[config.mk]
export PLATFORM = asap7
export DESIGN_NAME = disp_chan_adapt_flat
export DESIGN_NICKNAME = d
export VERILOG_FILES = /design/src/rtl/disp_pkg.sv /design/src/rtl/disp_chan_adapt_if.sv /design/src/rtl/chan_conv.sv /design/src/rtl/disp_chan_adapt.sv /design/src/flat_wrapper.sv
export SDC_FILE = /design/constraint.sdc
export NUM_CORES = 1
export LEC_CHECK = 0
export BUFFER_PORTS_ARGS = -buffer_cell BUFx2_ASAP7_75t_R
export CAP_MARGIN = 20
export CORE_ASPECT_RATIO = 1.5
export CORE_MARGIN = 1
export CORE_UTILIZATION = 49
export CORNER = BC
export DETAILED_ROUTE_END_ITERATION = 8
export GPL_TIMING_DRIVEN = 1
export PLACE_DENSITY = 0.79
export SYNTH_ARGS = -nofsm -noshare
export SYNTH_HDL_FRONTEND = slang
export SYNTH_SLANG_ARGS = --single-unit
[constraint.sdc]
# times in ps, capacitances in fF
create_clock -name clk_pix -period 126 [get_ports clk_pix]
set_input_delay 0 -clock clk_pix [delete_from_list [all_inputs] [get_ports clk_pix]]
set_output_delay 0 -clock clk_pix [all_outputs]
set_load 0.5 [all_outputs]
[src/rtl/disp_pkg.sv]
`default_nettype none
// +----------------------------------------------------------------------------+
// | Module   : disp_pkg                                                        |
// | Brief    : Shared constants and width check for the display channel adapter|
// | Revision : 1.0                                                             |
// +----------------------------------------------------------------------------+
package disp_pkg;

  localparam logic SYNC_IDLE_DEFAULT = 1'b0;

  // Indexed [y_par][x_par]
  localparam logic [1:0] BAYER2X2 [2][2] = '{'{2'd0, 2'd2}, '{2'd3, 2'd1}};

  function automatic bit widths_ok(input int bpc_in, input int bpc_out, input int chans);
    return (bpc_in >= 1) && (bpc_out >= 1) && (chans >= 1) && (bpc_out <= 4 * bpc_in);
  endfunction

endpackage
`default_nettype wire

[src/rtl/disp_chan_adapt_if.sv]
`default_nettype none
// +----------------------------------------------------------------------------+
// | Module   : disp_chan_adapt_if                                              |
// | Brief    : Pixel-stream bundle into and out of the channel adapter         |
// | Revision : 1.0                                                             |
// +----------------------------------------------------------------------------+
interface disp_chan_adapt_if #(
  parameter int CHANS   = 3,
  parameter int BPC_IN  = 5,
  parameter int BPC_OUT = 8
);

  logic                       in_de;
  logic                       in_hsync;
  logic                       in_vsync;
  logic                       in_frame;
  logic [CHANS*BPC_IN-1:0]    in_colr;
  logic                       out_de;
  logic                       out_hsync;
  logic                       out_vsync;
  logic [CHANS*BPC_OUT-1:0]   out_colr;

  modport master (
    output in_de, in_hsync, in_vsync, in_frame, in_colr,
    input  out_de, out_hsync, out_vsync, out_colr
  );

  modport slave (
    input  in_de, in_hsync, in_vsync, in_frame, in_colr,
    output out_de, out_hsync, out_vsync, out_colr
  );

endinterface
`default_nettype wire

[src/rtl/chan_conv.sv]
`default_nettype none
// +----------------------------------------------------------------------------+
// | Module   : chan_conv                                                       |
// | Brief    : One colour channel expand/reduce datapath (combinational).      |
// |            DISP_CHAN_ADAPT_DITHER_EN adds 2x2 ordered dither on reduce.    |
// | Revision : 1.0                                                             |
// +----------------------------------------------------------------------------+
module chan_conv
  import disp_pkg::*;
#(
  parameter int BPC_IN     = 5,
  parameter int BPC_OUT    = 8,
  parameter bit BLANK_ZERO = 1'b1
) (
  input  logic [BPC_IN-1:0]  d,
`ifdef DISP_CHAN_ADAPT_DITHER_EN
  input  logic               x_par,
  input  logic               y_par,
`endif
  input  logic               de,
  output logic [BPC_OUT-1:0] q
);

  logic [BPC_OUT-1:0] conv;

  if (BPC_OUT >= BPC_IN) begin : g_expand
    // Replicate the input MSB-first until the output is full
    always_comb begin
      conv = '0;
      for (int i = 0; i < BPC_OUT; i++) begin
        conv[BPC_OUT-1-i] = d[BPC_IN-1-(i % BPC_IN)];
      end
    end
`ifdef DISP_CHAN_ADAPT_DITHER_EN
    logic unused_par;
    assign unused_par = x_par ^ y_par;
`endif
  end else begin : g_reduce
    localparam int K = BPC_IN - BPC_OUT;
    logic [BPC_IN:0]   t_scaled;
    logic [BPC_IN:0]   sum;
    logic [BPC_IN-1:0] sat;
`ifdef DISP_CHAN_ADAPT_DITHER_EN
    logic [1:0] t;
    assign t = BAYER2X2[y_par][x_par];
    if (K >= 2) begin : g_shl
      assign t_scaled = (BPC_IN+1)'(t) << (K - 2);
    end else begin : g_half
      assign t_scaled = (BPC_IN+1)'(t >> 1);
    end
`else
    assign t_scaled = '0;
`endif
    // Saturate before the shift so bright pixels never wrap to black
    assign sum  = {1'b0, d} + t_scaled;
    assign sat  = sum[BPC_IN] ? '1 : sum[BPC_IN-1:0];
    assign conv = sat[BPC_IN-1:K];
  end

  assign q = (BLANK_ZERO && !de) ? '0 : conv;

endmodule
`default_nettype wire

[src/rtl/disp_chan_adapt.sv]
`default_nettype none
// +----------------------------------------------------------------------------+
// | Module   : disp_chan_adapt                                                 |
// | Brief    : Two-stage colour depth adapter with aligned de/sync delay.      |
// |            Define DISP_CHAN_ADAPT_DITHER_EN for ordered dither on reduce.  |
// | Revision : 1.0                                                             |
// +----------------------------------------------------------------------------+
module disp_chan_adapt
  import disp_pkg::*;
#(
  parameter int   BPC_IN     = 5,
  parameter int   BPC_OUT    = 8,
  parameter int   CHANS      = 3,
  parameter bit   BLANK_ZERO = 1'b1,
  parameter logic SYNC_IDLE  = SYNC_IDLE_DEFAULT
) (
  input logic              clk_pix,
  input logic              rst_pix_n,
  disp_chan_adapt_if.slave bus
);

  if (!widths_ok(BPC_IN, BPC_OUT, CHANS)) begin : g_bad_widths
    $error("disp_chan_adapt: illegal widths BPC_IN=%0d BPC_OUT=%0d CHANS=%0d",
           BPC_IN, BPC_OUT, CHANS);
  end

  logic                     s1_de;
  logic                     s1_hsync;
  logic                     s1_vsync;
  logic [CHANS*BPC_IN-1:0]  s1_colr;
  logic [CHANS*BPC_OUT-1:0] conv_colr;

  always_ff @(posedge clk_pix) begin
    if (!rst_pix_n) begin
      s1_de         <= 1'b0;
      s1_hsync      <= SYNC_IDLE;
      s1_vsync      <= SYNC_IDLE;
      s1_colr       <= '0;
      bus.out_de    <= 1'b0;
      bus.out_hsync <= SYNC_IDLE;
      bus.out_vsync <= SYNC_IDLE;
      bus.out_colr  <= '0;
    end else begin
      s1_de         <= bus.in_de;
      s1_hsync      <= bus.in_hsync;
      s1_vsync      <= bus.in_vsync;
      s1_colr       <= bus.in_colr;
      bus.out_de    <= s1_de;
      bus.out_hsync <= s1_hsync;
      bus.out_vsync <= s1_vsync;
      bus.out_colr  <= conv_colr;
    end
  end

`ifdef DISP_CHAN_ADAPT_DITHER_EN
  logic x_par;
  logic y_par;
  logic y_par_nxt;
  logic s1_x;
  logic s1_y;

  // Frame start wins over a coincident end-of-line toggle
  always_comb begin
    y_par_nxt = y_par;
    if (bus.in_frame) begin
      y_par_nxt = 1'b0;
    end else if (s1_de && !bus.in_de) begin
      y_par_nxt = ~y_par;
    end
  end

  always_ff @(posedge clk_pix) begin
    if (!rst_pix_n) begin
      x_par <= 1'b0;
      y_par <= 1'b0;
      s1_x  <= 1'b0;
      s1_y  <= 1'b0;
    end else begin
      x_par <= bus.in_de ? ~x_par : 1'b0;
      y_par <= y_par_nxt;
      s1_x  <= x_par;
      s1_y  <= y_par_nxt;
    end
  end
`else
  logic unused_frame;
  assign unused_frame = bus.in_frame;
`endif

  for (genvar c = 0; c < CHANS; c++) begin : g_chan
    chan_conv #(
      .BPC_IN     (BPC_IN),
      .BPC_OUT    (BPC_OUT),
      .BLANK_ZERO (BLANK_ZERO)
    ) u_conv (
      .d     (s1_colr[c*BPC_IN +: BPC_IN]),
`ifdef DISP_CHAN_ADAPT_DITHER_EN
      .x_par (s1_x),
      .y_par (s1_y),
`endif
      .de    (s1_de),
      .q     (conv_colr[c*BPC_OUT +: BPC_OUT])
    );
  end

endmodule
`default_nettype wire

[src/flat_wrapper.sv]
// flat-port wrapper written by rule: the top's interface ports become plain ports
module disp_chan_adapt_flat import disp_pkg::*;
#(
  parameter int   BPC_IN     = 5,
  parameter int   BPC_OUT    = 8,
  parameter int   CHANS      = 3,
  parameter bit   BLANK_ZERO = 1'b1,
  parameter logic SYNC_IDLE  = SYNC_IDLE_DEFAULT
)
  (clk_pix, rst_pix_n, bus_in_de, bus_in_hsync, bus_in_vsync, bus_in_frame, bus_in_colr, bus_out_de, bus_out_hsync, bus_out_vsync, bus_out_colr);
  disp_chan_adapt_if #(.CHANS(CHANS), .BPC_IN(BPC_IN), .BPC_OUT(BPC_OUT)) bus_i ();
  input logic clk_pix;
  input logic rst_pix_n;
  input wire logic [$bits(bus_i.in_de)-1:0] bus_in_de;
  input wire logic [$bits(bus_i.in_hsync)-1:0] bus_in_hsync;
  input wire logic [$bits(bus_i.in_vsync)-1:0] bus_in_vsync;
  input wire logic [$bits(bus_i.in_frame)-1:0] bus_in_frame;
  input wire logic [$bits(bus_i.in_colr)-1:0] bus_in_colr;
  output wire logic [$bits(bus_i.out_de)-1:0] bus_out_de;
  output wire logic [$bits(bus_i.out_hsync)-1:0] bus_out_hsync;
  output wire logic [$bits(bus_i.out_vsync)-1:0] bus_out_vsync;
  output wire logic [$bits(bus_i.out_colr)-1:0] bus_out_colr;
  assign bus_i.in_de = bus_in_de;
  assign bus_i.in_hsync = bus_in_hsync;
  assign bus_i.in_vsync = bus_in_vsync;
  assign bus_i.in_frame = bus_in_frame;
  assign bus_i.in_colr = bus_in_colr;
  assign bus_out_de = bus_i.out_de;
  assign bus_out_hsync = bus_i.out_hsync;
  assign bus_out_vsync = bus_i.out_vsync;
  assign bus_out_colr = bus_i.out_colr;
  disp_chan_adapt #(.BPC_IN(BPC_IN), .BPC_OUT(BPC_OUT), .CHANS(CHANS), .BLANK_ZERO(BLANK_ZERO), .SYNC_IDLE(SYNC_IDLE)) u_core (.clk_pix(clk_pix), .rst_pix_n(rst_pix_n), .bus(bus_i));
endmodule
==> results.md, run 1 <==
* Most common cell after layout, fill and taps aside: BUFx2
* Row count at 26
* Routability congestion estimate at 0.515
* FMAX at about 10,000 MHz
* Pwr/cell area at just over 30,000 nW/µm²
* R2R Path Start: u_core.s1_de
* Crit path max-delay cell type: DFFHQNx1
* Iter 0 DRT Violations at 7
* H-tree levels at 2
* Simple-gate portion of the synthesized area at between 10% and 20%
* CTS Sinks at 36
* Hold Path Cell Cnt at 2
* WHS at approximately 6.0 ps
* Leakage at between 10 and 15 nW
* Outcome: finished clean
* Die area at 62.0 µm²
* CP required at around 130 ps
* Core area at around 33 µm²
* DRT antenna net count at 0
* Final min period at 97.9 ps
* Worst-Margin Slew at 82.2 ps
* Final Cycle Share at slightly below 80%
* Post-synth net total at about 140
* Post-Synthesis Cells at approximately 120
* Reg clk slew, reported paths at 22 ps
* Setup TNS at 0 ps
* Number of top-level pins at 48
* Max-slew headroom at between 70% and 80%
* PortBufs at 46
* Synth Cell Area at about 17 µm²
* Adder-cell share of the synthesized area at 0%
* WL/cell at around 1.0 µm
* Sequential share of power at 58.7%
* Ys Warns at 1
* GRT Util Overall at just over 6%
* Postcts setup bufs at 0
* Vias in the first global route at roughly 1.2k
* Seq/Total Area, Yosys at between 60% and 70%
* First-pass GRT wire length at around 470 µm
* Logic pwr share at a little under an eighth
* Psw at roughly 0.00017 W
* Max Cap Viol at 0
* Initial Util at just over 50%
* Synthesis-to-layout area growth at 48.3%
* TritonCTS clock tree: done
* Hold-fix buffers at CTS at 54
* Post-Route WL at roughly 280 µm
* Clock Skew at 2.86 ps
* Die width at 6.77 µm
* Via/cell ratio at between 4 and 5
* Hold Path Class: primary input to flop
* DR vias at around 1.1k
* CP cell instances: INVx1 > BUFx2
* Worst R2R Path Depth at 2
* Clk buf depth at 2
* Clk root buf: BUFx2
* Hold path endpoint: u_core.bus.out_colr[4]
* CP max stage delay at between 30 and 40 ps
* Clock latency on the worst-skew pair at 37 ps
* Critical path arrival at between 90 and 100 ps
* Distinct cells, synth at 11
* Max VDD drop at slightly above 10,000 µV
* M2 Wirelength at slightly below 80 µm
* DP Wirelength at 171 µm
* Largest net degree at the start of global routing at 37
* Final setup vio count at 0
* Unrepaired setup endpoints after global routing: no
* WS Path Type: flop to output port
* Final #Nets at 236
* Most frequent cells in the layout: BUFx2 (107), DFFHQNx1 (36), INVx1 (35), AND2x2 (21), AND3x2 (9)
* XOR/XNOR Fraction of Synth Area at 0%
* Compound-cell area share of the yosys netlist at 0%
* CTS Buf Count at 5
* Register bit count reported by yosys at 36
* Die H at a little over 9 µm
* Avg Inst Size Synth at approximately 0.14 µm²
* Crit-path max FO at 2
* Wire length on M3 at 144 µm
* Drt first pass iters at 2
* Sw frac at around 22%
* Drt drc at 0
* Largest family of logic cells by synthesized area: simple AND/OR/NAND/NOR gates
* Fillers at 160
* Fin. Hold Viols at 0
* Post-CTS sizing at 0
* P_int at 0.000591 W
* Slew Limit Fails at 0
* Clock power frac at between 20% and 30%
* Antenna Cells at 0
* Reg-to-reg slack, setup at between 30 and 40 ps
* Startpoint types: flop
* Share of layout cells above drive strength 1 at ~64%
* Hold Startpoint: rst_pix_n
* M4 wire length at between 20 and 30 µm
* Global route overflow at 0
* RR Endpoint: u_core.bus.out_colr[13]
* Critical Path End Type: output port
-- worst max-delay path: cells and delay by family (launching register included) --
| kind | cells | cell delay (ps) |
|---|---|---|
| buffers and inverters | 2 | 22 |
| DFF | 1 | 39 |
-- power groups by stage --
stage | clock network, W | registers, W | logic [W]
2_1_floorplan | 0 | 0.000461 | 0.0000404
3_3_place_gp | 0 | 0.000461 | 0.0000519
3_5_place_dp | 0 | 0.000461 | 0.0000529
4_1_cts | 0.000224 | 0.000445 | 0.0000886
5_1_grt | 0.000235 | 0.000445 | 0.0000948
6_report | 0.000223 | 0.000445 | 0.0000904
-- metal layers --
layer / part of all wire [%] / track usage, % / vias up
M2: 28 / 8.97 / 488
M5: 9.0 / 3.81 / 0
M4: 10 / 3.92 / 33
M3: 52 / 13.1 / 54
M6: 0 / 0 / 0
M7: 0 / 0 / -
M1: - / - / 516
-- Yosys cell counts --
library cell | n | area share, %
BUFx3 | 2 | 1.0
BUFx6f | 1 | 0.87
AND3x1 | 6 | 3.1
BUFx2 | 9 | 3.9
BUFx4f | 1 | 0.70
DFFHQNx1 | 36 | 63
INVx3 | 1 | 0.44
AND2x2 | 21 | 11
AND3x2 | 9 | 5.5
BUFx12f | 1 | 1.6
INVx1 | 35 | 9.1
-- worst max-delay path by stage --
stage,from,endpoint,cells past startpoint
finish,u_core.bus.out_colr[5],bus_out_colr[0],2
detailed placement,u_core.s1_de,u_core.bus.out_colr[13],2
CTS,u_core.bus.out_colr[14],bus_out_colr[9],2
global route,u_core.bus.out_colr[15],bus_out_colr[15],2
floorplan,u_core.s1_de,u_core.bus.out_colr[12],3
global placement,u_core.s1_de,u_core.bus.out_colr[18],2
-- registers in the layout, indices dropped and copies added, names as in the netlist --
signal and count:
u_core.s1_colr 15, u_core.bus.out_de 1, u_core.bus.out_colr 15, u_core.s1_de 1
u_core.s1_hsync 1, u_core.s1_vsync 1, u_core.bus.out_vsync 1, u_core.bus.out_hsync 1
-- logic make-up (layout without fill, tap and decap cells) --
kind of cell | count (synthesis) | in the layout
flops | 36 | 36
simple gates | 36 | 36
buf+inv | 50 | 144
-- final cells by class --
type                       instances  area (µm²)  share of cell area (%)
tap                               52        1.52                    6.11
inverter                          36        1.60                    6.46
clock buffer                       8       0.627                    2.53
timing repair buffer             100        7.29                    29.4
sequential                        36        10.5                    42.3
multi-input combinational         36        3.28                    13.2
-- through the flow --
step / util, % / std cells / cell area, µm² / total power, W / worst slack (ps)
6_report: 75.2 / 268 / 24.8 / 0.000758 / 28.1
5_1_grt: 75.2 / 268 / 24.8 / 0.000775 / 23.6
4_1_cts: 75.2 / 268 / 24.8 / 0.000757 / 27.3
3_5_place_dp: 61.4 / 206 / 20.3 / 0.000514 / 31.1
3_3_place_gp: 61.4 / 206 / 20.3 / 0.000513 / 31.7
2_1_floorplan: - / 122 / 16.7 / 0.000501 / 24.6
No activity file was read; power rests on OpenSTA's default activity.
==> inputs of run 2 (changes only) <==
--- a/config.mk
+++ b/config.mk
@@ -5,6 +5,7 @@
 export SDC_FILE = /design/constraint.sdc
 export NUM_CORES = 1
 export LEC_CHECK = 0
+export ABC_AREA = 1
 export BUFFER_PORTS_ARGS = -buffer_cell BUFx2_ASAP7_75t_R
 export CAP_MARGIN = 20
 export CORE_ASPECT_RATIO = 1.5
==> constraint.sdc (replaced) <==
# times in ps, capacitances in fF
create_clock -name clk_pix -period 99 [get_ports clk_pix]
set_input_delay 0 -clock clk_pix [delete_from_list [all_inputs] [get_ports clk_pix]]
set_output_delay 0 -clock clk_pix [all_outputs]
set_load 0.5 [all_outputs]
==> results.md, run 2 <==
* Outcome: finished clean
* Critical Path End Type: output port
* Post-Route WL at 252 µm
* Largest net degree at the start of global routing at 19
* Row count at 26
* Die area at roughly 63 µm²
* Finished Layout Cells at roughly 250
* Die width at about 7 µm
* Most frequent cells in the layout: BUFx2 (85), DFFHQNx1 (36), BUFx3 (22), INVx1 (18), AND2x2 (18)
* Clk root buf: BUFx2
* CP required at approximately 99 ps
* H-tree levels at 2
* Startpoint types: flop
* Worst-Margin Slew at ~45 ps
* Synth top area share at around three fifths
* Crit-path max FO at 2
* Synthesis-to-layout area growth at 51.2%
* Max-slew headroom at about 86%
* Final #Nets at roughly 220
* Max VDD drop at 13,700 µV
* Post-synth net total at between 100 and 150
* First-pass GRT wire length at 432 µm
* DRT antenna net count at 0
* Via/cell ratio at about 4.3
* Fin. Hold Viols at 0
* CTS Sinks at 36
* Clk buf depth at 2
* Routability congestion estimate at between 0.4 and 0.5
* Drt first pass iters at 3
* Die H at between 9 and 10 µm
* Slew Limit Fails at 0
* Critical path arrival at just under 100 ps
* Register bit count reported by yosys at 36
* Share of layout cells above drive strength 1 at between 60% and 70%
* Global route overflow at 0
* Iter 0 DRT Violations at 18
* Synth top area cells: DFFHQNx1 (61%), NOR3x1 (14%), AND2x2 (9.2%)
* DP Wirelength at 166 µm
* Clock latency on the worst-skew pair at approximately 37 ps
* Unrepaired setup endpoints after global routing: yes
* Ys Warns at 1
* Final Cycle Share at roughly 98%
* Avg Inst Size Synth at about 0.16 µm²
* Final setup vio count at 0
* Synth area leader: DFFHQNx1
* Biggest regs: u_core.bus.out_colr: 15 flops, u_core.s1_colr: 15 flops
* DR vias at 1,085
* Placed insts at ~190
* Number of top-level pins at 48
* Distinct cells, synth at 11
* Synth Cell Area at approximately 17 µm²
* WL/cell at slightly below 1 µm
* GRT Util Overall at 5.78%
* Final min period at 96.6 ps
* PortBufs at between 40 and 50
* Drt drc at 0
* WS Path Type: flop to output port
* Most common cell after layout, fill and taps aside: BUFx2
* Post-Synthesis Cells at between 100 and 150
* Ys flop type: DFFHQNx1
* CTS Buf Count at 5
* Pwr/cell area at approximately 38,000 nW/µm²
* Synth async-reset ratio at 0%
* Initial Util at around half
* Final Util at between 70% and 80%
* Hold Path Class: primary input to flop
* Postcts setup bufs at 0
* Top-count cell post-synth: DFFHQNx1
* Leakage at around 15 nW
* TritonCTS clock tree: done
* Vias in the first global route at between 1k and 1.5k
* Reg clk slew, reported paths at between 20 and 25 ps
* FMAX at between 10,000 and 15,000 MHz
* Max Cap Viol at 0
* Fillers at approximately 160
* Setup TNS at 0 ps
* Clock Skew at 2.71 ps
* Commonest cells post-synth: DFFHQNx1 (36), AND2x2 (18), INVx1 (18)
* Core area at around 33 µm²
* Antenna Cells at 0
* Seq/Total Area, Yosys at between 60% and 70%
run 2: cell count changes in the layout (fill, tap and decap cells not counted), moves of 6 or more:
cell	change
NOR3x1	+15
BUFx2	-22
BUFx3	+22
AND3x1	-6
INVx1	-17
AND3x2	-9
run 2: logic make-up (layout without fill, tap and decap cells):
logic type             after synthesis  after routing  synth area share, %
buffers and inverters               33            130                 13.7
DFF                                 36             36                 61.4
and+or+nand+nor                     36             36                 24.8
run 2: worst max-delay path: stages, from the launching register on:
cell	delay, ps
DFFHQNx1	38
INVx1	9
BUFx3	13
run 2: repair_timing:
| item | CTS | global route |
|---|---|---|
| setup endpoints to repair | 0 | 21 |
| hold endpoints to repair | 36 | 0 |
| hold buffers | 55 | 0 |
| gates resized for setup | 0 | 21 |
run 2: final timing paths:
path                                from                 endpoint  slack, ps  cells after the start
setup / recovery  u_core.bus.out_colr[5]          bus_out_colr[0]          2                      2
hold / removal              bus_in_hsync          u_core.s1_hsync          8                      5
setup reg to reg            u_core.s1_de  u_core.bus.out_colr[14]          8                      2
hold reg to reg          u_core.s1_vsync     u_core.bus.out_vsync         32                      1
run 2: layout make-up:
class | instances | area (µm²) | share of cell area, %
Clock buffer | 7 | 0.598 | 2.31
Inverter | 19 | 0.933 | 3.61
Multi-Input combinational cell | 36 | 4.24 | 16.4
Sequential cell | 36 | 10.5 | 40.6
Tap cell | 52 | 1.52 | 5.87
Timing Repair Buffer | 104 | 8.05 | 31.2
run 2: layer usage:
metal  global-route usage [%]  wire [µm]  up-vias
M1                          -          -      489
M5                       4.88         23        0
M7                          0          0        -
M2                       7.66         69      509
M4                       3.96         31       27
M6                          0          0        0
M3                       11.8        128       60
run 2: power breakdown:
group	switching, W	leakage [nW]	internal [W]
registers	0.00000974	5.83	0.000560
clock network	0.000163	0.391	0.000117
logic	0.0000454	8.78	0.0000793
run 2: metrics by stage:
stage | setup WS (ps) | hold slack (ps) | power, W | area (µm²)
final | 2.42 | 7.63 | 0.000974 | 25.8
after global routing | -4.33 | 5.34 | 0.000999 | 25.8
after CTS | 1.40 | 7.49 | 0.000971 | 25.5
after detailed placement | 10.6 | 13.8 | 0.000665 | 20.9
after global placement | 11.3 | 13.7 | 0.000664 | 20.9
after floorplan | 0.521 | 2.15 | 0.000645 | 17.1
